Note: the PDK is modified. The flow below ran on IHP SG13G2 with a modified .lib file, in which the cells' delays, pin capacitances and power were randomly rescaled. The results are therefore not those of the original IHP SG13G2. The other PDK files (.lef, .gds, wire RC) are unchanged.

[src/rtl/riscv_pkg.sv]
// Shared RISC-V load/store definitions.
//   - funct3 encodings for loads (LB/LH/LW/LBU/LHU) and stores (SB/SH/SW)
//   - load_store_unit FSM state type
//   - access_fault(): flags an illegal funct3 or a misaligned address
package riscv_pkg;

    localparam logic [2:0] F3_LB  = 3'b000;
    localparam logic [2:0] F3_LH  = 3'b001;
    localparam logic [2:0] F3_LW  = 3'b010;
    localparam logic [2:0] F3_LBU = 3'b100;
    localparam logic [2:0] F3_LHU = 3'b101;
    localparam logic [2:0] F3_SB  = 3'b000;
    localparam logic [2:0] F3_SH  = 3'b001;
    localparam logic [2:0] F3_SW  = 3'b010;

    typedef enum logic [1:0] {
        IDLE,
        REQ,
        WAIT_R,
        RESP
    } lsu_state_e;

    // Stores share the load encodings for B/H/W, so one table covers both.
    function automatic logic access_fault(input logic [2:0] funct3,
                                          input logic [1:0] offset);
        logic fault;
        case (funct3)
            F3_LB, F3_LBU: fault = 1'b0;
            F3_LH, F3_LHU: fault = offset[0];
            F3_LW:         fault = |offset;
            default:       fault = 1'b1;
        endcase
        return fault;
    endfunction

endpackage

[src/rtl/lsu_align.sv]
// Combinational lane steering for the load/store unit.
// Ports:
//   funct3    in  3  - access size / signedness
//   offset    in  2  - byte offset within the word (addr[1:0])
//   wdata     in  32 - right-aligned store data
//   rdata     in  32 - raw memory word
//   be        out 4  - byte enables for the addressed lanes
//   wdata_rep out 32 - store data replicated across all lanes
//   rdata_ext out 32 - addressed lane, sign- or zero-extended
module lsu_align
    import riscv_pkg::*;
(
    input  logic [2:0]  funct3,
    input  logic [1:0]  offset,
    input  logic [31:0] wdata,
    input  logic [31:0] rdata,
    output logic [3:0]  be,
    output logic [31:0] wdata_rep,
    output logic [31:0] rdata_ext
);

    logic [31:0] lane;

    always_comb begin
        be        = 4'b1111;
        wdata_rep = wdata;
        case (funct3[1:0])
            F3_SB[1:0]: begin
                be        = 4'b0001 << offset;
                wdata_rep = {4{wdata[7:0]}};
            end
            F3_SH[1:0]: begin
                be        = 4'b0011 << offset;
                wdata_rep = {2{wdata[15:0]}};
            end
            default: begin
                be        = 4'b1111;
                wdata_rep = wdata;
            end
        endcase
    end

    always_comb begin
        lane      = rdata >> {offset, 3'b000};
        rdata_ext = lane;
        case (funct3)
            F3_LB:   rdata_ext = {{24{lane[7]}}, lane[7:0]};
            F3_LBU:  rdata_ext = {24'd0, lane[7:0]};
            F3_LH:   rdata_ext = {{16{lane[15]}}, lane[15:0]};
            F3_LHU:  rdata_ext = {16'd0, lane[15:0]};
            default: rdata_ext = lane;
        endcase
    end

endmodule

[src/rtl/load_store_unit.sv]
// Data-memory access unit: one load or store per transaction from execute,
// driven onto a request/grant/rvalid memory port.
// Ports:
//   clk, rst_n           - clock, asynchronous active-low reset
//   req_valid/req_ready  - execute-stage handshake (ready only when idle)
//   req_we/addr/wdata/funct3 - access description, captured on accept
//   mem_req/we/addr/be/wdata - memory request, held stable while in REQ
//   mem_gnt/rvalid/rdata - memory acceptance and read return
//   rsp_valid/rsp_err    - one-cycle completion pulse and error flag
//   RD                   - extended load data, held until the next good load
module load_store_unit
    import riscv_pkg::*;
#(
    parameter int unsigned XLEN    = 32,
    parameter int unsigned TIMEOUT = 255
) (
    input  logic            clk,
    input  logic            rst_n,
    input  logic            req_valid,
    output logic            req_ready,
    input  logic            req_we,
    input  logic [XLEN-1:0] req_addr,
    input  logic [XLEN-1:0] req_wdata,
    input  logic [2:0]      req_funct3,
    output logic            mem_req,
    output logic            mem_we,
    output logic [XLEN-1:0] mem_addr,
    output logic [3:0]      mem_be,
    output logic [XLEN-1:0] mem_wdata,
    input  logic            mem_gnt,
    input  logic            mem_rvalid,
    input  logic [XLEN-1:0] mem_rdata,
    output logic            rsp_valid,
    output logic            rsp_err,
    output logic [XLEN-1:0] RD
);

    localparam logic [8:0] LIMIT = 9'(TIMEOUT);

    lsu_state_e      state_q, state_d;
    logic            we_q;
    logic [2:0]      funct3_q;
    logic [XLEN-1:0] addr_q;
    logic [XLEN-1:0] wdata_q;
    logic [XLEN-1:0] rd_q;
    logic            err_q;
    logic [7:0]      cnt_q;

    logic            req_fault;
    logic            hit_limit;
    logic [3:0]      be;
    logic [XLEN-1:0] wdata_rep;
    logic [XLEN-1:0] rdata_ext;

    assign req_fault = access_fault(req_funct3, req_addr[1:0]);
    // Fires on the cycle whose increment would make the count reach TIMEOUT,
    // so mem_req stays high for exactly TIMEOUT cycles without a grant.
    assign hit_limit = ({1'b0, cnt_q} + 9'd1) == LIMIT;

    lsu_align u_align (
        .funct3    (funct3_q),
        .offset    (addr_q[1:0]),
        .wdata     (wdata_q),
        .rdata     (mem_rdata),
        .be        (be),
        .wdata_rep (wdata_rep),
        .rdata_ext (rdata_ext)
    );

    always_ff @(posedge clk or negedge rst_n) begin
        if (!rst_n) state_q <= IDLE;
        else        state_q <= state_d;
    end

    always_comb begin
        state_d = state_q;
        case (state_q)
            IDLE: begin
                if (req_valid) state_d = req_fault ? RESP : REQ;
            end
            REQ: begin
                // A grant wins over a simultaneous rvalid or timeout.
                if (mem_gnt)        state_d = we_q ? RESP : WAIT_R;
                else if (hit_limit) state_d = RESP;
            end
            WAIT_R: begin
                if (mem_rvalid || hit_limit) state_d = RESP;
            end
            RESP:    state_d = IDLE;
            default: state_d = IDLE;
        endcase
    end

    always_ff @(posedge clk or negedge rst_n) begin
        if (!rst_n) begin
            we_q     <= 1'b0;
            funct3_q <= '0;
            addr_q   <= '0;
            wdata_q  <= '0;
            rd_q     <= '0;
            err_q    <= 1'b0;
            cnt_q    <= '0;
        end else begin
            case (state_q)
                IDLE: begin
                    if (req_valid) begin
                        we_q     <= req_we;
                        funct3_q <= req_funct3;
                        addr_q   <= req_addr;
                        wdata_q  <= req_wdata;
                        err_q    <= req_fault;
                        cnt_q    <= '0;
                    end
                end
                REQ: begin
                    if (mem_gnt)        cnt_q <= '0;
                    else if (hit_limit) err_q <= 1'b1;
                    else                cnt_q <= cnt_q + 8'd1;
                end
                WAIT_R: begin
                    if (mem_rvalid)     rd_q  <= rdata_ext;
                    else if (hit_limit) err_q <= 1'b1;
                    else                cnt_q <= cnt_q + 8'd1;
                end
                default: ;
            endcase
        end
    end

    assign req_ready = (state_q == IDLE);
    assign mem_req   = (state_q == REQ);
    assign mem_we    = mem_req & we_q;
    assign mem_addr  = mem_req ? {addr_q[XLEN-1:2], 2'b00} : '0;
    assign mem_be    = mem_req ? be : '0;
    assign mem_wdata = (mem_req & we_q) ? wdata_rep : '0;
    assign rsp_valid = (state_q == RESP);
    assign rsp_err   = rsp_valid & err_q;
    assign RD        = rd_q;

endmodule

[config.mk]
export PLATFORM = ihp-sg13g2
export DESIGN_NAME = load_store_unit
export DESIGN_NICKNAME = d
export VERILOG_FILES = /design/src/rtl/riscv_pkg.sv /design/src/rtl/lsu_align.sv /design/src/rtl/load_store_unit.sv
export SDC_FILE = /design/constraint.sdc
export NUM_CORES = 1
export LEC_CHECK = 0
export BUFFER_PORTS_ARGS = -buffer_cell sg13g2_buf_2
export CORE_ASPECT_RATIO = 1.5
export CORE_MARGIN = 22
export CORE_UTILIZATION = 52
export CTS_CLUSTER_DIAMETER = 40
export DETAILED_ROUTE_END_ITERATION = 8
export HOLD_SLACK_MARGIN = 0.02
export LIB_FILES = /design/modified/sg13g2_stdcell_typ_1p20V_25C.lib
export PLACE_DENSITY = 0.82
export SETUP_SLACK_MARGIN = 0.3
export SLEW_MARGIN = 20
export SYNTH_ARGS = -nofsm -noshare
export SYNTH_HDL_FRONTEND = slang
export SYNTH_SLANG_ARGS = --single-unit
[constraint.sdc]
create_clock -name clk -period 1.12 [get_ports clk]
set_input_delay 0.056 -clock clk [delete_from_list [all_inputs] [get_ports clk]]
set_output_delay 0.056 -clock clk [all_outputs]
set_load 0.005 [all_outputs]
[ihp-sg13g2_excerpts/config.mk]
# From ihp-sg13g2/config.mk (excerpt)
# The design's config.mk overrides what is set with ?=.
export DONT_USE_CELLS += \
sg13g2_lgcp_1 \
sg13g2_sighold \
sg13g2_slgcp_1 \
sg13g2_dfrbp_2
export MIN_ROUTING_LAYER    ?= Metal2
export MAX_ROUTING_LAYER    ?= Metal5
[ihp-sg13g2_excerpts/tech.lef]
# From ihp-sg13g2/lef/sg13g2_tech.lef (excerpt)
LAYER Metal2
  TYPE ROUTING ;
  DIRECTION VERTICAL ;
  PITCH 0.48 ;
  WIDTH 0.20 ;
END Metal2
LAYER Metal3
  TYPE ROUTING ;
  DIRECTION HORIZONTAL ;
  PITCH 0.42 ;
  WIDTH 0.20 ;
END Metal3
LAYER Metal4
  TYPE ROUTING ;
  DIRECTION VERTICAL ;
  PITCH 0.48 ;
  WIDTH 0.20 ;
END Metal4
LAYER Metal5
  TYPE ROUTING ;
  DIRECTION HORIZONTAL ;
  PITCH 0.42 ;
  WIDTH 0.20 ;
END Metal5
# From ihp-sg13g2/lef/sg13g2_stdcell.lef (excerpt)
SITE CoreSite
  CLASS CORE ;
  SIZE 0.48 BY 3.78 ;
END CoreSite
[ihp-sg13g2_excerpts/setRC.tcl]
# From ihp-sg13g2/setRC.tcl (excerpt)
# kohm/um and pF/um, for estimates until the routed wires are extracted.
set_layer_rc -layer Metal2 -resistance 2.53519E-03 -capacitance 1.69121E-04
set_layer_rc -layer Metal3 -resistance 1.54329E-03 -capacitance 1.82832E-04
set_layer_rc -layer Metal4 -resistance 6.31424E-04 -capacitance 1.66454E-04
set_layer_rc -layer Metal5 -resistance 6.84051E-04 -capacitance 8.57431E-05
set_wire_rc -signal -resistance 2.07259E-03 -capacitance 1.73072E-04
set_wire_rc -clock -resistance 2.48603E-03 -capacitance 1.44812E-04
[ihp-sg13g2_excerpts/modified/cells.lib]
/* Modified .lib (not the original IHP SG13G2 values) */
/* Excerpt of the modified library that the flow read. It holds, for a selection of cell families,
   the type with the most total area after synthesis of run 1. Some cells of the worst setup path
   after layout of run 1 are included. Delay tables are given for some arcs of that path, cut to the
   rows and columns near its slews and loads. Of an arc's conditions, only those that set its delay
   on the path are kept. The other tables are samples, cut to their first index points. Other cells,
   attributes and tables are omitted. */
/* /design/modified/sg13g2_stdcell_typ_1p20V_25C.lib (modified) */
library (sg13g2_stdcell_typ_1p20V_25C) {
  delay_model : table_lookup;
  capacitive_load_unit (1,pf);
  leakage_power_unit : "1pW";
  time_unit : "1ns";
  voltage_unit : "1V";
  input_threshold_pct_fall : 50;
  input_threshold_pct_rise : 50;
  nom_voltage : 1.2;
  output_threshold_pct_fall : 50;
  output_threshold_pct_rise : 50;
  slew_lower_threshold_pct_fall : 20;
  slew_lower_threshold_pct_rise : 20;
  slew_upper_threshold_pct_fall : 80;
  slew_upper_threshold_pct_rise : 80;
  power_lut_template (POWER_7x7ds1) {
    variable_1 : input_transition_time;
    variable_2 : total_output_net_capacitance;
  }
  lu_table_template (TIMING_DELAY_7x7ds1) {
    variable_1 : input_net_transition;
    variable_2 : total_output_net_capacitance;
  }
  power_lut_template (passive_POWER_7x1ds1) {
    variable_1 : input_transition_time;
  }
  cell (sg13g2_a21oi_1) {
    area : 9.072;
    cell_leakage_power : 133.938;
    pin (Y) {
      direction : "output";
      function : "!((A1*A2)+B1)";
    }
    pin (A1) {
      direction : "input";
      capacitance : 0.00334545;
    }
    pin (A2) {
      direction : "input";
      capacitance : 0.00338493;
    }
    pin (B1) {
      direction : "input";
      capacitance : 0.0031949;
    }
  }
  cell (sg13g2_a22oi_1) {
    area : 10.8486;
    pin (Y) {
      direction : "output";
      function : "!((A1*A2)+(B1*B2))";
      timing () {
        related_pin : "A2";
        timing_sense : negative_unate;
        timing_type : combinational;
        when : "(A1 * B1)";
        cell_fall (TIMING_DELAY_7x7ds1) {
          index_1 ("0.0186, 0.0966, 0.174");
          index_2 ("0.001, 0.0234");
          values ( \
            "0.0701543, 0.20786", \
            "0.113928, 0.261992", \
            "0.143708, 0.309349" \
          );
        }
      }
    }
    pin (A1) {
      direction : "input";
      capacitance : 0.00344501;
    }
    pin (A2) {
      direction : "input";
      capacitance : 0.00343622;
    }
    pin (B1) {
      direction : "input";
      capacitance : 0.00337204;
    }
    pin (B2) {
      direction : "input";
      capacitance : 0.00334708;
    }
  }
  cell (sg13g2_and2_1) {
    area : 9.072;
    cell_leakage_power : 178.893;
    pin (X) {
      direction : "output";
      function : "(A*B)";
      timing () {
        related_pin : "A";
        timing_sense : positive_unate;
        timing_type : combinational;
        cell_rise (TIMING_DELAY_7x7ds1) {
          index_1 ("0.0186, 0.0966, 0.174");
          index_2 ("0.001, 0.0234, 0.039");
          values ( \
            "0.0755791, 0.153993, 0.203815", \
            "0.112275, 0.191799, 0.241534", \
            "0.136357, 0.216822, 0.266815" \
          );
        }
      }
      internal_power () {
        related_pin : "B";
        rise_power (POWER_7x7ds1) {
          index_1 ("0.0186, 0.0966");
          index_2 ("0.001, 0.0234");
          values ( \
            "0.00739004, 0.00777066", \
            "0.00715689, 0.00749761" \
          );
        }
      }
    }
    pin (A) {
      direction : "input";
      capacitance : 0.00256799;
    }
    pin (B) {
      direction : "input";
      capacitance : 0.00256148;
    }
  }
  cell (sg13g2_buf_1) {
    area : 7.2576;
    cell_leakage_power : 88.2536;
    pin (X) {
      direction : "output";
      function : "A";
      timing () {
        related_pin : "A";
        timing_sense : positive_unate;
        timing_type : combinational;
        cell_rise (TIMING_DELAY_7x7ds1) {
          index_1 ("0.0186, 0.0966");
          index_2 ("0.001, 0.0234, 0.039");
          values ( \
            "0.0427428, 0.0991709, 0.136646", \
            "0.0713579, 0.128336, 0.165872" \
          );
        }
      }
    }
    pin (A) {
      direction : "input";
      capacitance : 0.0027387;
    }
  }
  cell (sg13g2_dfrbpq_1) {
    area : 48.9888;
    cell_leakage_power : 342.046;
    pin (Q) {
      direction : "output";
      function : "IQ";
    }
    pin (CLK) {
      direction : "input";
      capacitance : 0.00232653;
      internal_power () {
        rise_power (passive_POWER_7x1ds1) {
          index_1 ("0.0186, 0.0966, 0.174");
          values ( \
            "0.0113782, 0.0109803, 0.0110075" \
          );
        }
      }
    }
    pin (D) {
      direction : "input";
      capacitance : 0.00119248;
    }
    pin (RESET_B) {
      direction : "input";
      capacitance : 0.00427279;
    }
    ff (IQ,IQN) {
      clear : "RESET_B'";
      clocked_on : "CLK";
      next_state : "D";
    }
  }
  cell (sg13g2_dfrbpq_2) {
    area : 50.8032;
    pin (Q) {
      direction : "output";
      function : "IQ";
      timing () {
        related_pin : "CLK";
        timing_sense : non_unate;
        timing_type : rising_edge;
        cell_fall (TIMING_DELAY_7x7ds1) {
          index_1 ("0.0186, 0.0966");
          index_2 ("0.001, 0.0468, 0.078");
          values ( \
            "0.130101, 0.178752, 0.206098", \
            "0.159411, 0.208006, 0.235381" \
          );
        }
      }
    }
    pin (CLK) {
      direction : "input";
      capacitance : 0.00233441;
    }
    pin (D) {
      direction : "input";
      capacitance : 0.00119556;
    }
    pin (RESET_B) {
      direction : "input";
      capacitance : 0.0043098;
    }
    ff (IQ,IQN) {
      clear : "RESET_B'";
      clocked_on : "CLK";
      next_state : "D";
    }
  }
  cell (sg13g2_inv_1) {
    area : 5.4432;
    cell_leakage_power : 54.1828;
    pin (Y) {
      direction : "output";
      function : "!(A)";
    }
    pin (A) {
      direction : "input";
      capacitance : 0.00252336;
    }
  }
  cell (sg13g2_inv_4) {
    area : 10.8864;
    pin (Y) {
      direction : "output";
      function : "!(A)";
      timing () {
        related_pin : "A";
        timing_sense : negative_unate;
        timing_type : combinational;
        cell_rise (TIMING_DELAY_7x7ds1) {
          index_1 ("0.0186, 0.0966");
          index_2 ("0.001, 0.0936");
          values ( \
            "0.0222243, 0.112265", \
            "0.0413178, 0.168676" \
          );
        }
      }
    }
    pin (A) {
      direction : "input";
      capacitance : 0.00987457;
    }
  }
  cell (sg13g2_mux2_1) {
    area : 18.144;
    cell_leakage_power : 177.364;
    pin (X) {
      direction : "output";
      function : "(!S*A0)+(S*A1)";
      timing () {
        related_pin : "A0";
        timing_sense : positive_unate;
        timing_type : combinational;
        cell_rise (TIMING_DELAY_7x7ds1) {
          index_1 ("0.0186, 0.0966, 0.174");
          index_2 ("0.001, 0.0234");
          values ( \
            "0.06221, 0.117818", \
            "0.0901744, 0.146045", \
            "0.109204, 0.165778" \
          );
        }
      }
      internal_power () {
        related_pin : "S";
        rise_power (POWER_7x7ds1) {
          index_1 ("0.0186, 0.0966, 0.174");
          index_2 ("0.001, 0.0234");
          values ( \
            "0.00943984, 0.00983566", \
            "0.00934485, 0.0097206", \
            "0.0093124, 0.00961452" \
          );
        }
      }
    }
    pin (A0) {
      direction : "input";
      capacitance : 0.00294738;
    }
    pin (A1) {
      direction : "input";
      capacitance : 0.00305769;
    }
    pin (S) {
      direction : "input";
      capacitance : 0.00535333;
    }
  }
  cell (sg13g2_nand2_1) {
    area : 7.2576;
    cell_leakage_power : 63.3716;
    pin (Y) {
      direction : "output";
      function : "!(A*B)";
    }
    pin (A) {
      direction : "input";
      capacitance : 0.0023376;
    }
    pin (B) {
      direction : "input";
      capacitance : 0.00241228;
    }
  }
  cell (sg13g2_nand2_2) {
    area : 10.8864;
    pin (Y) {
      direction : "output";
      function : "!(A*B)";
      timing () {
        related_pin : "A";
        timing_sense : negative_unate;
        timing_type : combinational;
        cell_fall (TIMING_DELAY_7x7ds1) {
          index_1 ("0.0186, 0.0966, 0.174");
          index_2 ("0.001, 0.0468, 0.078");
          values ( \
            "0.0308125, 0.142621, 0.216433", \
            "0.0540173, 0.188572, 0.263282", \
            "0.0671099, 0.228486, 0.307779" \
          );
        }
      }
    }
    pin (A) {
      direction : "input";
      capacitance : 0.00452921;
    }
    pin (B) {
      direction : "input";
      capacitance : 0.00462764;
    }
  }
  cell (sg13g2_nor2_1) {
    area : 7.2576;
    cell_leakage_power : 98.679;
    pin (Y) {
      direction : "output";
      function : "!(A+B)";
      timing () {
        related_pin : "A";
        timing_sense : negative_unate;
        timing_type : combinational;
        cell_rise (TIMING_DELAY_7x7ds1) {
          index_1 ("0.0186, 0.0966");
          index_2 ("0.001, 0.0234");
          values ( \
            "0.0557907, 0.22998", \
            "0.0872621, 0.271373" \
          );
        }
      }
    }
    pin (A) {
      direction : "input";
      capacitance : 0.00325353;
    }
    pin (B) {
      direction : "input";
      capacitance : 0.00312339;
    }
  }
  cell (sg13g2_o21ai_1) {
    area : 9.072;
    cell_leakage_power : 107.644;
    pin (Y) {
      direction : "output";
      function : "!((A1+A2)*B1)";
      timing () {
        related_pin : "A2";
        timing_sense : negative_unate;
        timing_type : combinational;
        cell_rise (TIMING_DELAY_7x7ds1) {
          index_1 ("0.0186, 0.0966");
          index_2 ("0.001, 0.0234");
          values ( \
            "0.0836318, 0.309401", \
            "0.125693, 0.360349" \
          );
        }
      }
    }
    pin (A1) {
      direction : "input";
      capacitance : 0.00273096;
    }
    pin (A2) {
      direction : "input";
      capacitance : 0.00270589;
    }
    pin (B1) {
      direction : "input";
      capacitance : 0.0025998;
    }
  }
  cell (sg13g2_or2_1) {
    area : 9.072;
    cell_leakage_power : 157.406;
    pin (X) {
      direction : "output";
      function : "(A+B)";
      timing () {
        related_pin : "A";
        timing_sense : positive_unate;
        timing_type : combinational;
        cell_rise (TIMING_DELAY_7x7ds1) {
          index_1 ("0.0186, 0.0966");
          index_2 ("0.001, 0.0234, 0.039");
          values ( \
            "0.0479117, 0.10399, 0.140908", \
            "0.0795008, 0.136024, 0.172987" \
          );
        }
      }
    }
    pin (A) {
      direction : "input";
      capacitance : 0.00241938;
    }
    pin (B) {
      direction : "input";
      capacitance : 0.00225118;
    }
  }
  cell (sg13g2_tielo) {
    area : 7.2576;
    cell_leakage_power : 57.848;
    pin (L_LO) {
      direction : "output";
      function : "0";
    }
  }
  cell (sg13g2_xor2_1) {
    area : 14.5152;
    cell_leakage_power : 171.88;
    pin (X) {
      direction : "output";
      function : "(A^B)";
      timing () {
        related_pin : "A";
        timing_sense : non_unate;
        timing_type : combinational;
        cell_rise (TIMING_DELAY_7x7ds1) {
          index_1 ("0.0186, 0.0966, 0.174");
          index_2 ("0.001, 0.0234");
          values ( \
            "0.0510918, 0.16588", \
            "0.0759855, 0.194677", \
            "0.0912195, 0.218918" \
          );
        }
      }
    }
    pin (A) {
      direction : "input";
      capacitance : 0.00545801;
    }
    pin (B) {
      direction : "input";
      capacitance : 0.00487883;
    }
  }
}
The following results are with the modified .lib, not the original.
# Yosys cells after proc, flatten, opt, wreduce, memory -nomap -nowiden
# Index checks and enable logic that the tools add are counted.
[totals] elab_cells=70 in_bits=105 register_bits=111 out_inout_bits=105
[classes] n_addsub=2 n_reduce_logical=14 shift=3 eq_ne=17 mux=24 n_bitwise=2
[ops] op="$pmux W32 S4" n=1
[ops] op="$mux W32" n=2
[ops] op="$pmux W32 S2" n=1
[ops] op="$mux W8" n=4
[ops] op="$shr A32 B5 Y32" n=1
[ops] op="$pmux W8 S3" n=1
[ops] op="$eq A3 B3 Y1 const B" n=4
[ops] op="$mux W2" n=5
[ops] op="$add A8 B1 Y9 const B" n=1
[ops] op="$eq A9 B8 Y1 const B" n=1
[ops] op="$add A8 B1 Y8 const B" n=1
[ops] op="$ne A2 B2 Y1 const B" n=4
[ops] op="$pmux W2 S4" n=1
[ops] op="$pmux W4 S2" n=1
[ops] op="$eq A3 B1 Y1 const B" n=2
[ops] op="$logic_not A3 Y1" n=2
[ops] op="$pmux W1 S3" n=2
[ops] op="$reduce_and A3 Y1" n=2
[ops] op="$reduce_or A2 Y1" n=3
[ops] op="$mux W1" n=5
[ops] op="$eq A2 B1 Y1 const B" n=2
[ops] op="$eq A2 B2 Y1 const B" n=2
[ops] op="$logic_not A2 Y1" n=2
[ops] op="$mux W4" n=1
[ops] op="9 further kinds" n=11

# Longest topological paths before layout
# Gate-level depths: netlist of run 1.
[logic_depth] depth_word=6 mapped_depth=8 depth_no_buf=6

# Modules after synthesis
# Synthesis of run 1 repeated with hierarchy kept, for this count alone.
[hier_totals] cells_unflattened=552 area_unflattened_um2=10586.9
[by_module_without_submodules] module="load_store_unit" instances=1 cells_per_inst=369 seq_area_each_um2=5437.8 area_each_um2=8685.5
[by_module_without_submodules] module="lsu_align" instances=1 cells_per_inst=183 seq_area_each_um2=0.0 area_each_um2=1901.5

# Worst setup path after synthesis of run 1
# OpenSTA, ideal clock, no wires.
[synth_timing] path_type="register to register" startpoint="register state_q[1]" endpoint="register rd_q[24] (netlist: RD[24])" t_required_ps=1023 synth_period_minus_slack_ps=1028 setup_slack_ps=92 t_arrival_ps=931 path_buffers=2 path_stages_with_launch=7 setup_ps=97 path_cell_list="dfrbpq_1 > buf_8 > nand3b_1 > buf_4 > nor4_2 > a22oi_1 > nand2_1"
[synth_via] elab_chain_len=2
[synth_lines] item="start: declaration" line_no="load_store_unit.sv:40" rtl="lsu_state_e state_q, state_d;"
[synth_lines] item="start signal: assignment" line_no="load_store_unit.sv:72" rtl="else state_q <= state_d;"
[synth_lines] item="$eq A2 B2 Y1" line_no="load_store_unit.sv:104" rtl="case (state_q)"
[synth_lines] item="$reduce_and A2 Y1 (no line)"
[synth_lines] item="end signal: assignment" line_no="load_store_unit.sv:121" rtl="if (mem_rvalid) rd_q <= rdata_ext;"
[synth_lines] item="end: declaration" line_no="load_store_unit.sv:45" rtl="logic [XLEN-1:0] rd_q;"
# No other way between the ends.
# A chain may end at the register's enable or synchronous reset.

# Worst setup path in the final report of run 1
[layout_timing] startpoint="register state_q[1]" endpoint="register state_q[1]"
[layout_via] elab_chain_len=3 word_cells_on_any_way=9 classes_between="eq/ne (6); mux (1); reduce/logical (2)"
[layout_lines] item="$eq A2 B1 Y1, or another cell as far along" line_no="load_store_unit.sv:77" rtl="case (state_q)"
[layout_lines] item="$ne A3 B1 Y1 (no line) / $ne A2 B2 Y1 (equally long branches)"
[layout_lines] item="$reduce_and A3 Y1 (no line)"
# Parallel ways exist; a longest one is shown, timed or not.

# The excerpt's cells in the synthesized netlist of run 1
[synth_cells_by_type] cell="dfrbpq_1" n=111 area_um2=5437.8
[synth_cells_by_type] cell="mux2_1" n=103 area_um2=1868.8
[synth_cells_by_type] cell="and2_1" n=53 area_um2=480.8
[synth_cells_by_type] cell="nand2_1" n=59 area_um2=428.2
[synth_cells_by_type] cell="a21oi_1" n=37 area_um2=335.7
[synth_cells_by_type] cell="a22oi_1" n=25 area_um2=271.2
[synth_cells_by_type] cell="buf_1" n=36 area_um2=261.3
[synth_cells_by_type] cell="nor2_1" n=22 area_um2=159.7
[synth_cells_by_type] cell="o21ai_1" n=17 area_um2=154.2
[synth_cells_by_type] cell="inv_1" n=15 area_um2=81.6
[synth_cells_by_type] cell="or2_1" n=9 area_um2=81.6
[synth_cells_by_type] cell="xor2_1" n=5 area_um2=72.6
[synth_cells_by_type] cell="inv_4" n=1 area_um2=10.9
[synth_cells_by_type] cell="nand2_2" n=1 area_um2=10.9
[synth_cells_by_type] cell="tielo" n=1 area_um2=7.3
[synth_cells_by_type] cell="types not in the excerpt (19)" n=65 area_um2=698.5
[synth_cells_by_type] cell="total" n=560 area_um2=10361.1

# Cell delays on the worst setup path of the routed design of run 1
# With extracted wires. A load is pins plus wire; the timer also models wire resistance, so a delay can differ from the table's value at that load.
[layout_launch] path_type="register to register" launch_clock_arrival_ns=0.2750
[layout_path_arcs] cell="dfrbpq_2" arc="CLK->Q" edges="rise->fall" wire_delay_in_ns=0.0000 input_slew_ns=0.0261 fanout=2 output_load_pF=0.0227 cell_delay_ns=0.1557 out_arrival_ns=0.4306
[layout_path_arcs] cell="inv_4" arc="A->Y" edges="fall->rise" wire_delay_in_ns=0.0006 input_slew_ns=0.0370 fanout=2 output_load_pF=0.0141 cell_delay_ns=0.0407 out_arrival_ns=0.4719
[layout_path_arcs] cell="nand2_2" arc="A->Y" edges="rise->fall" wire_delay_in_ns=0.0001 input_slew_ns=0.0325 fanout=2 output_load_pF=0.0197 cell_delay_ns=0.0821 out_arrival_ns=0.5541
[layout_path_arcs] cell="inv_4" arc="A->Y" edges="fall->rise" wire_delay_in_ns=0.0004 input_slew_ns=0.0788 fanout=3 output_load_pF=0.0228 cell_delay_ns=0.0648 out_arrival_ns=0.6193
[layout_path_arcs] cell="buf_1" arc="A->X" edges="rise->rise" wire_delay_in_ns=0.0002 input_slew_ns=0.0525 fanout=1 output_load_pF=0.0203 cell_delay_ns=0.1037 out_arrival_ns=0.7232
[layout_path_arcs] cell="buf_8" arc="A->X" edges="rise->rise" wire_delay_in_ns=0.0005 input_slew_ns=0.0776 fanout=5 output_load_pF=0.0398 cell_delay_ns=0.0854 out_arrival_ns=0.8092
[layout_path_arcs] cell="a22oi_1" arc="A2->Y" edges="rise->fall" wire_delay_in_ns=0.0010 input_slew_ns=0.0296 fanout=2 output_load_pF=0.0082 cell_delay_ns=0.1209 out_arrival_ns=0.9311
[layout_path_arcs] cell="buf_1" arc="A->X" edges="fall->fall" wire_delay_in_ns=0.0000 input_slew_ns=0.1209 fanout=2 output_load_pF=0.0091 cell_delay_ns=0.0966 out_arrival_ns=1.0277
[layout_path_arcs] cell="buf_1" arc="A->X" edges="fall->fall" wire_delay_in_ns=0.0001 input_slew_ns=0.0340 fanout=1 output_load_pF=0.0046 cell_delay_ns=0.0586 out_arrival_ns=1.0864
[layout_path_arcs] cell="o21ai_1" arc="A2->Y" edges="fall->rise" wire_delay_in_ns=0.0000 input_slew_ns=0.0210 fanout=1 output_load_pF=0.0055 cell_delay_ns=0.1302 out_arrival_ns=1.2166
[layout_path_arcs] cell="o21ai_1" arc="B1->Y" edges="rise->fall" wire_delay_in_ns=0.0001 input_slew_ns=0.1294 fanout=1 output_load_pF=0.0080 cell_delay_ns=0.1351 out_arrival_ns=1.3518
[layout_path_end] t_arrival_ns=1.3520 t_required_ns=1.2844 setup_slack_ns=-0.0676

The following results are with the modified .lib, not the original.
==> results.py, run 1 <==
metrics = {
    "global_routing": {
        "grt_remaining_overflow": 0,
        "grt_pass1_vias": 6105,
        "track_usage": 0.123,
        "grt_max_degree": 17,
        "grt_first_pass_wirelength_mm": 47.5,
        "antenna_found_initial": 0,
    },
    "floorplan": {
        "initial_utilization": 0.531,
        "dieArea_sq_um": 34500,
        "rows": 45,
        "io_pins": 210,
        "core_area_sq_um": 19500,
        "die_w_microns": 159,
        "die_y_microns": 217,
        "taps": 0,
    },
    "detailed_routing": {
        "wl_metal3_mm": 15.5,
        "viasPerCell": 6.78,
        "metal2_length_mm": 17.7,
        "drt_iter0_drc": 612,
        "ant_nets": 0,
        "wirelength_mm": 37.4,
        "dr_wl_metal4_mm": 4.17,
        "drc_errors": 0,
        "drt-pass1-iter-count": 5,
        "vias": 6546,
        "wl_per_cell_microns": 38.8,
    },
    "min_path": {
        "min_path_cells": 4,
        "hp-class": "in -> reg",
    },
    "synthesis": {
        "yosys-top-cells-area": "dfrbpq_1 52%, mux2_1 18%, and2_1 4.6%",
        "ys_seq_elements": 111,
        "synth_cell_types": 34,
        "synth_top_area_share": 0.525,
        "synth_most_common_cell": "dfrbpq_1",
        "yosys-top-cells-count": "111 x dfrbpq_1, 103 x mux2_1, 59 x nand2_1",
        "synth_warnings": 1,
        "yosysSeqAreaShare": 0.525,
        "synth_area_sq_um": 10400,
        "synth_ff_type": "dfrbpq_1",
        "syn_avg_cell_area_sq_um": 18.5,
        "syn-instance-count": 560,
        "synth_top_cell_by_area": "dfrbpq_1",
    },
    "place": {
        "place.port_buffers": 207,
        "place_ws_ns": 0.0303,
        "gp_congestion": 0.638,
        "hpwl_mm": 21.7,
    },
    "power_and_ir_drop": {
        "power_leakage_nw": 366,
        "ir_drop_mv": 24.7,
        "power_density_nw_per_um2": 1280,
    },
    "timing": {
        "maxSlewViolCount": 0,
        "fmax_mhz": 842,
        "rsz0062_at_grt": "true",
        "timing.final.crit_period_ns": 1.19,
        "fin_skew_ns": 0.00436,
        "hold_viol": 0,
        "drv_fanout": 1,
        "finalSetupViolations": 27,
        "final.setup.tns_ns": -0.477,
        "slew_headroom": 0.835,
        "fin_ws_ns": -0.0676,
        "fin_crit_sh": 1.06,
        "tightest_slew_ns": 0.414,
    },
    "critical_path": {
        "rrSetupSlack_ns": -0.07,
        "cpMostUsedCell": "buf_1",
        "slowest_delay_ns": 0.16,
        "cp_cell_sequence": "inv_4, nand2_2, inv_4, buf_1, buf_8, a22oi_1, buf_1, buf_1, o21ai_1, o21ai_1",
        "cp.required_ns": 1.28,
        "path_max_fanout": 5,
        "reg2regPathDepth": 10,
        "slowest_stage": "dfrbpq_2",
        "crit_arrival_ns": 1.35,
        "worstSetupStartpointType": "flip-flop",
        "critPathCaptureType": "flip-flop",
        "critical_path_class": "reg -> reg",
    },
    "final_layout": {
        "final_nets": 1058,
        "diodes": 0,
        "final_core_util": 0.836,
        "layout-drive-gt1-share": 0.402,
        "n_fill_cell": 500,
        "syn_to_final_growth_pct": 57.5,
    },
    "clocking": {
        "clockRootBuffer": "buf_8",
        "insertion_delay_ns": 0.28,
        "cts_tree": "built",
        "cts_made_buffers": 17,
        "cts_max_level": 4,
        "clock_path_buffers": 2,
        "path_clk_slew_ns": 0.03,
        "clkSinkCount": 111,
    },
    "status": {
        "status": "complete, but fails checks",
        "violations": "fanout limit, setup timing",
    },
    "flow_run": {
        "max-cap-violations": 0,
    },
}
==> kinds of logic after synthesis <==
group | after synthesis | share of synthesized area
xor gates and xnor gates | 6 | 0.00841
muxes | 104 | 0.184
AOI/OAI and AO/OA | 81 | 0.0761
and+or+nand+nor | 195 | 0.161
DFF | 111 | 0.525
other | 1 | 0.000700
buffers and inverters | 62 | 0.0445
==> cell type report <==
cell class / instances / area (sq um) / area share
sequential: 111 / 5450 / 0.334
timing repair buffer: 417 / 5130 / 0.314
multi-input combinational: 386 / 4770 / 0.292
clock buffer: 17 / 749 / 0.0459
inverter: 18 / 132 / 0.00811
clock inverter: 14 / 76.2 / 0.00467
tie: 2 / 14.5 / 0.000889
==> per-layer routing <==
layer   track usage  share of wire
Metal2        0.313           0.47
Metal3        0.183           0.41
Metal4       0.0119           0.11
Metal5            0        0.00045
==> critical path: cells and delay by family (launching register included) <==
kind,cells,cell delay [ns]
DFF,1,0.16
buffers and inverters,6,0.45
and+or+nand+nor,1,0.08
AOI/OAI and AO/OA,3,0.39
==> placed cells by master (no fill, tap or decap), types with 13 or more instances in the layout <==
| master | instances |
|---|---|
| a22oi_1 | 25 |
| a21oi_2 | 30 |
| buf_16 | 23 |
| nand2_2 | 15 |
| nand2_1 | 45 |
| dlygate4sd3_1 | 77 |
| nand3_1 | 19 |
| nor2_2 | 13 |
| mux2_1 | 103 |
| buf_2 | 226 |
| buf_1 | 57 |
| o21ai_1 | 17 |
| buf_8 | 41 |
| and2_1 | 48 |
| dfrbpq_1 | 103 |
| inv_1 | 27 |
==> what timing repair did <==
action | in CTS | in global routing
endpoints found under the hold margin | 78 | 0
hold buffers | 77 | 0
setup buffers | 22 | 30
pin swaps | 30 | 52
resized for setup | 109 | 101
setup endpoints to repair | 181 | 182
==> worst paths after layout <==
path | start | to
worst max-delay path | state_q[1]$_DFFE_PN0P_ | state_q[1]$_DFFE_PN0P_
worst min-delay path | mem_gnt | state_q[0]$_DFFE_PN0P_
worst max register to register | state_q[1]$_DFFE_PN0P_ | state_q[1]$_DFFE_PN0P_
worst min register to register | addr_q[8]$_DFFE_PN0P_ | addr_q[8]$_DFFE_PN0P_
max in group asynchronous | rst_n | wdata_q[13]$_DFFE_PN0P_
min in group asynchronous | rst_n | addr_q[4]$_DFFE_PN0P_
==> stage by stage <==
stage / power (mW) / hold slack (ns) / instances / cell area (sq um)
floorplan: 12.7 / 0.132 / 561 / 10600
global placement: 14.7 / 0.209 / 805 / 12600
detailed placement: 14.9 / 0.210 / 805 / 12600
CTS: 19.1 / 0.0610 / 935 / 15400
global route: 21.6 / 0.0642 / 965 / 16300
finish: 20.8 / 0.0788 / 965 / 16300
==> registers in the layout, indices dropped and copies added, names as in the netlist <==
signal	cells
wdata_q	32
addr_q	32
we_q	1
state_q	2
cnt_q	8
err_q	1
funct3_q	3
RD	32
==> report_power, final <==
part | internal [mW] | switching, mW
sequential | 8.18 | 1.06
combinational | 4.55 | 3.98
clock | 1.85 | 1.23
total | 14.6 | 6.26
No activity file was read; power rests on OpenSTA's default activity.
==> inputs of run 2 (changes only) <==
--- a/config.mk
+++ b/config.mk
@@ -8,12 +8,12 @@
 export BUFFER_PORTS_ARGS = -buffer_cell sg13g2_buf_2
 export CORE_ASPECT_RATIO = 1.5
 export CORE_MARGIN = 22
-export CORE_UTILIZATION = 52
+export CORE_UTILIZATION = 56
 export CTS_CLUSTER_DIAMETER = 40
 export DETAILED_ROUTE_END_ITERATION = 8
 export HOLD_SLACK_MARGIN = 0.02
 export LIB_FILES = /design/modified/sg13g2_stdcell_typ_1p20V_25C.lib
-export PLACE_DENSITY = 0.82
+export PLACE_DENSITY = 0.88
 export SETUP_SLACK_MARGIN = 0.3
 export SLEW_MARGIN = 20
 export SYNTH_ARGS = -nofsm -noshare
==> constraint.sdc (replaced) <==
create_clock -name clk -period 1.44 [get_ports clk]
set_input_delay 0.072 -clock clk [delete_from_list [all_inputs] [get_ports clk]]
set_output_delay 0.072 -clock clk [all_outputs]
set_load 0.005 [all_outputs]
The following results are with the modified .lib, not the original.
==> results.py, run 2 (synthesis gave the netlist of run 1 again) <==
metrics = {
    "status": {
        "status": "complete, but fails checks",
        "violations": "fanout limit",
    },
    "clocking": {
        "insertion_delay_ns": 0.28,
        "cts_max_level": 4,
        "clock_path_buffers": 2,
        "cts_tree": "built",
        "path_clk_slew_ns": 0.03,
        "clkSinkCount": 111,
        "cts_made_buffers": 17,
        "clockRootBuffer": "buf_8",
    },
    "critical_path": {
        "crit_arrival_ns": 1.16,
        "path_max_fanout": 8,
        "critical_path_class": "reg -> out",
        "cp.required_ns": 1.37,
        "cp_cell_sequence": "or2_1, buf_2, nand2_1, a21oi_2, buf_2",
        "critPathCaptureType": "output pin",
        "slowest_stage": "dfrbpq_2",
        "cpMostUsedCell": "buf_2",
        "slowest_delay_ns": 0.20,
        "worstSetupStartpointType": "flip-flop",
    },
    "timing": {
        "fin_crit_sh": 0.855,
        "fin_skew_ns": 0.00757,
        "fin_ws_ns": 0.208,
        "finalSetupViolations": 0,
        "drv_fanout": 1,
        "final.setup.tns_ns": 0,
        "rsz0062_at_grt": "true",
        "tightest_slew_ns": 0.350,
        "maxSlewViolCount": 0,
        "hold_viol": 0,
        "timing.final.crit_period_ns": 1.23,
        "slew_headroom": 0.860,
        "fmax_mhz": 812,
    },
    "floorplan": {
        "initial_utilization": 0.575,
        "die_y_microns": 211,
        "dieArea_sq_um": 32700,
        "die_w_microns": 155,
        "rows": 43,
        "core_area_sq_um": 18000,
        "io_pins": 210,
        "taps": 0,
    },
    "place": {
        "gp_congestion": 0.622,
        "place_ws_ns": 0.217,
        "hpwl_mm": 21.5,
        "place.port_buffers": 207,
        "placed_area_sq_um": 12500,
        "post-place-cells": 799,
    },
    "detailed_routing": {
        "drc_errors": 0,
        "ant_nets": 0,
        "wirelength_mm": 35.5,
        "drt_iter0_drc": 699,
        "drt-pass1-iter-count": 5,
        "wl_per_cell_microns": 39.0,
        "viasPerCell": 6.87,
        "vias": 6252,
    },
    "global_routing": {
        "track_usage": 0.136,
        "grt_remaining_overflow": 0,
        "grt_first_pass_wirelength_mm": 47.9,
        "grt_pass1_vias": 5890,
        "grt_max_degree": 17,
        "antenna_found_initial": 0,
    },
    "final_layout": {
        "final_area_sq_um": 15100,
        "final_cell_mix": "228 x buf_2, 105 x dfrbpq_1, 103 x mux2_1",
        "layout-drive-gt1-share": 0.346,
        "final_nets": 1016,
        "final_common_cell": "buf_2",
        "syn_to_final_growth_pct": 45.5,
        "layoutNonFillerInstCount": 910,
        "diodes": 0,
    },
    "flow_run": {
        "max-cap-violations": 0,
    },
    "power_and_ir_drop": {
        "power_leakage_nw": 311,
        "power_density_nw_per_um2": 1000,
        "power_mw": 15.1,
        "ir_drop_mv": 21.7,
    },
    "min_path": {
        "hp-class": "in -> reg",
    },
}
[run 2: final timing paths]
kind	from	end	slack [ns]	depth (start not counted)
min in group asynchronous	rst_n	wdata_q[27]$_DFFE_PN0P_	0.33	2
min	mem_rdata[29]	RD[29]$_DFFE_PN0P_	0.05	3
min reg2reg	RD[6]$_DFFE_PN0P_	RD[6]$_DFFE_PN0P_	0.24	1
max reg2reg	state_q[0]$_DFFE_PN0P_	RD[24]$_DFFE_PN0P_	0.31	5
max	funct3_q[0]$_DFFE_PN0P_	mem_wdata[14]	0.21	5
max in group asynchronous	rst_n	RD[21]$_DFFE_PN0P_	0.66	4
[run 2: critical path, delay by kind of cell, from the launching register on]
kind	cells	cell delay [ns]
AOI/OAI and AO/OA	1	0.18
buffers and inverters	2	0.23
DFF	1	0.20
and+or+nand+nor	2	0.28
[run 2: per-layer routing]
layer / track usage / routed length, microns / up-vias / share of wire
Metal1: - / - / 2707 / -
Metal2: 0.363 / 17500 / 3004 / 0.49
Metal3: 0.178 / 13600 / 531 / 0.38
Metal4: 0.0272 / 4290 / 10 / 0.12
Metal5: 0 / 35 / - / 0.00099
[run 2: cell type report]
type / count / area, sq um
multi-input combinational: 386 / 4640
tie: 2 / 14.5
clock buffer: 17 / 749
clock inverter: 1 / 5.44
sequential: 111 / 5450
inverter: 18 / 122
fill: 539 / 2950
timing repair buffer: 375 / 4100
[run 2: what timing repair did]
action / 4_1_cts / 5_1_grt
endpoints found under the hold margin: 74 / 0
endpoints found under the setup margin: 112 / 141
hold buffers: 71 / 0
pin swaps: 9 / 13
setup buffers: 10 / 12
gates resized for setup: 65 / 38
[run 2: report_power, final]
part / internal (mW) / total [mW] / switching (mW)
logic: 2.85 / 5.61 / 2.76
clock network: 1.40 / 2.29 / 0.893
registers: 6.37 / 7.21 / 0.844
[run 2: per-stage QoR]
stage          hold slack, ns   util
2_1_floorplan           0.148      -
3_3_place_gp            0.225  0.691
3_5_place_dp            0.226  0.691
4_1_cts                0.0227  0.816
5_1_grt                0.0354  0.837
6_report               0.0469  0.837
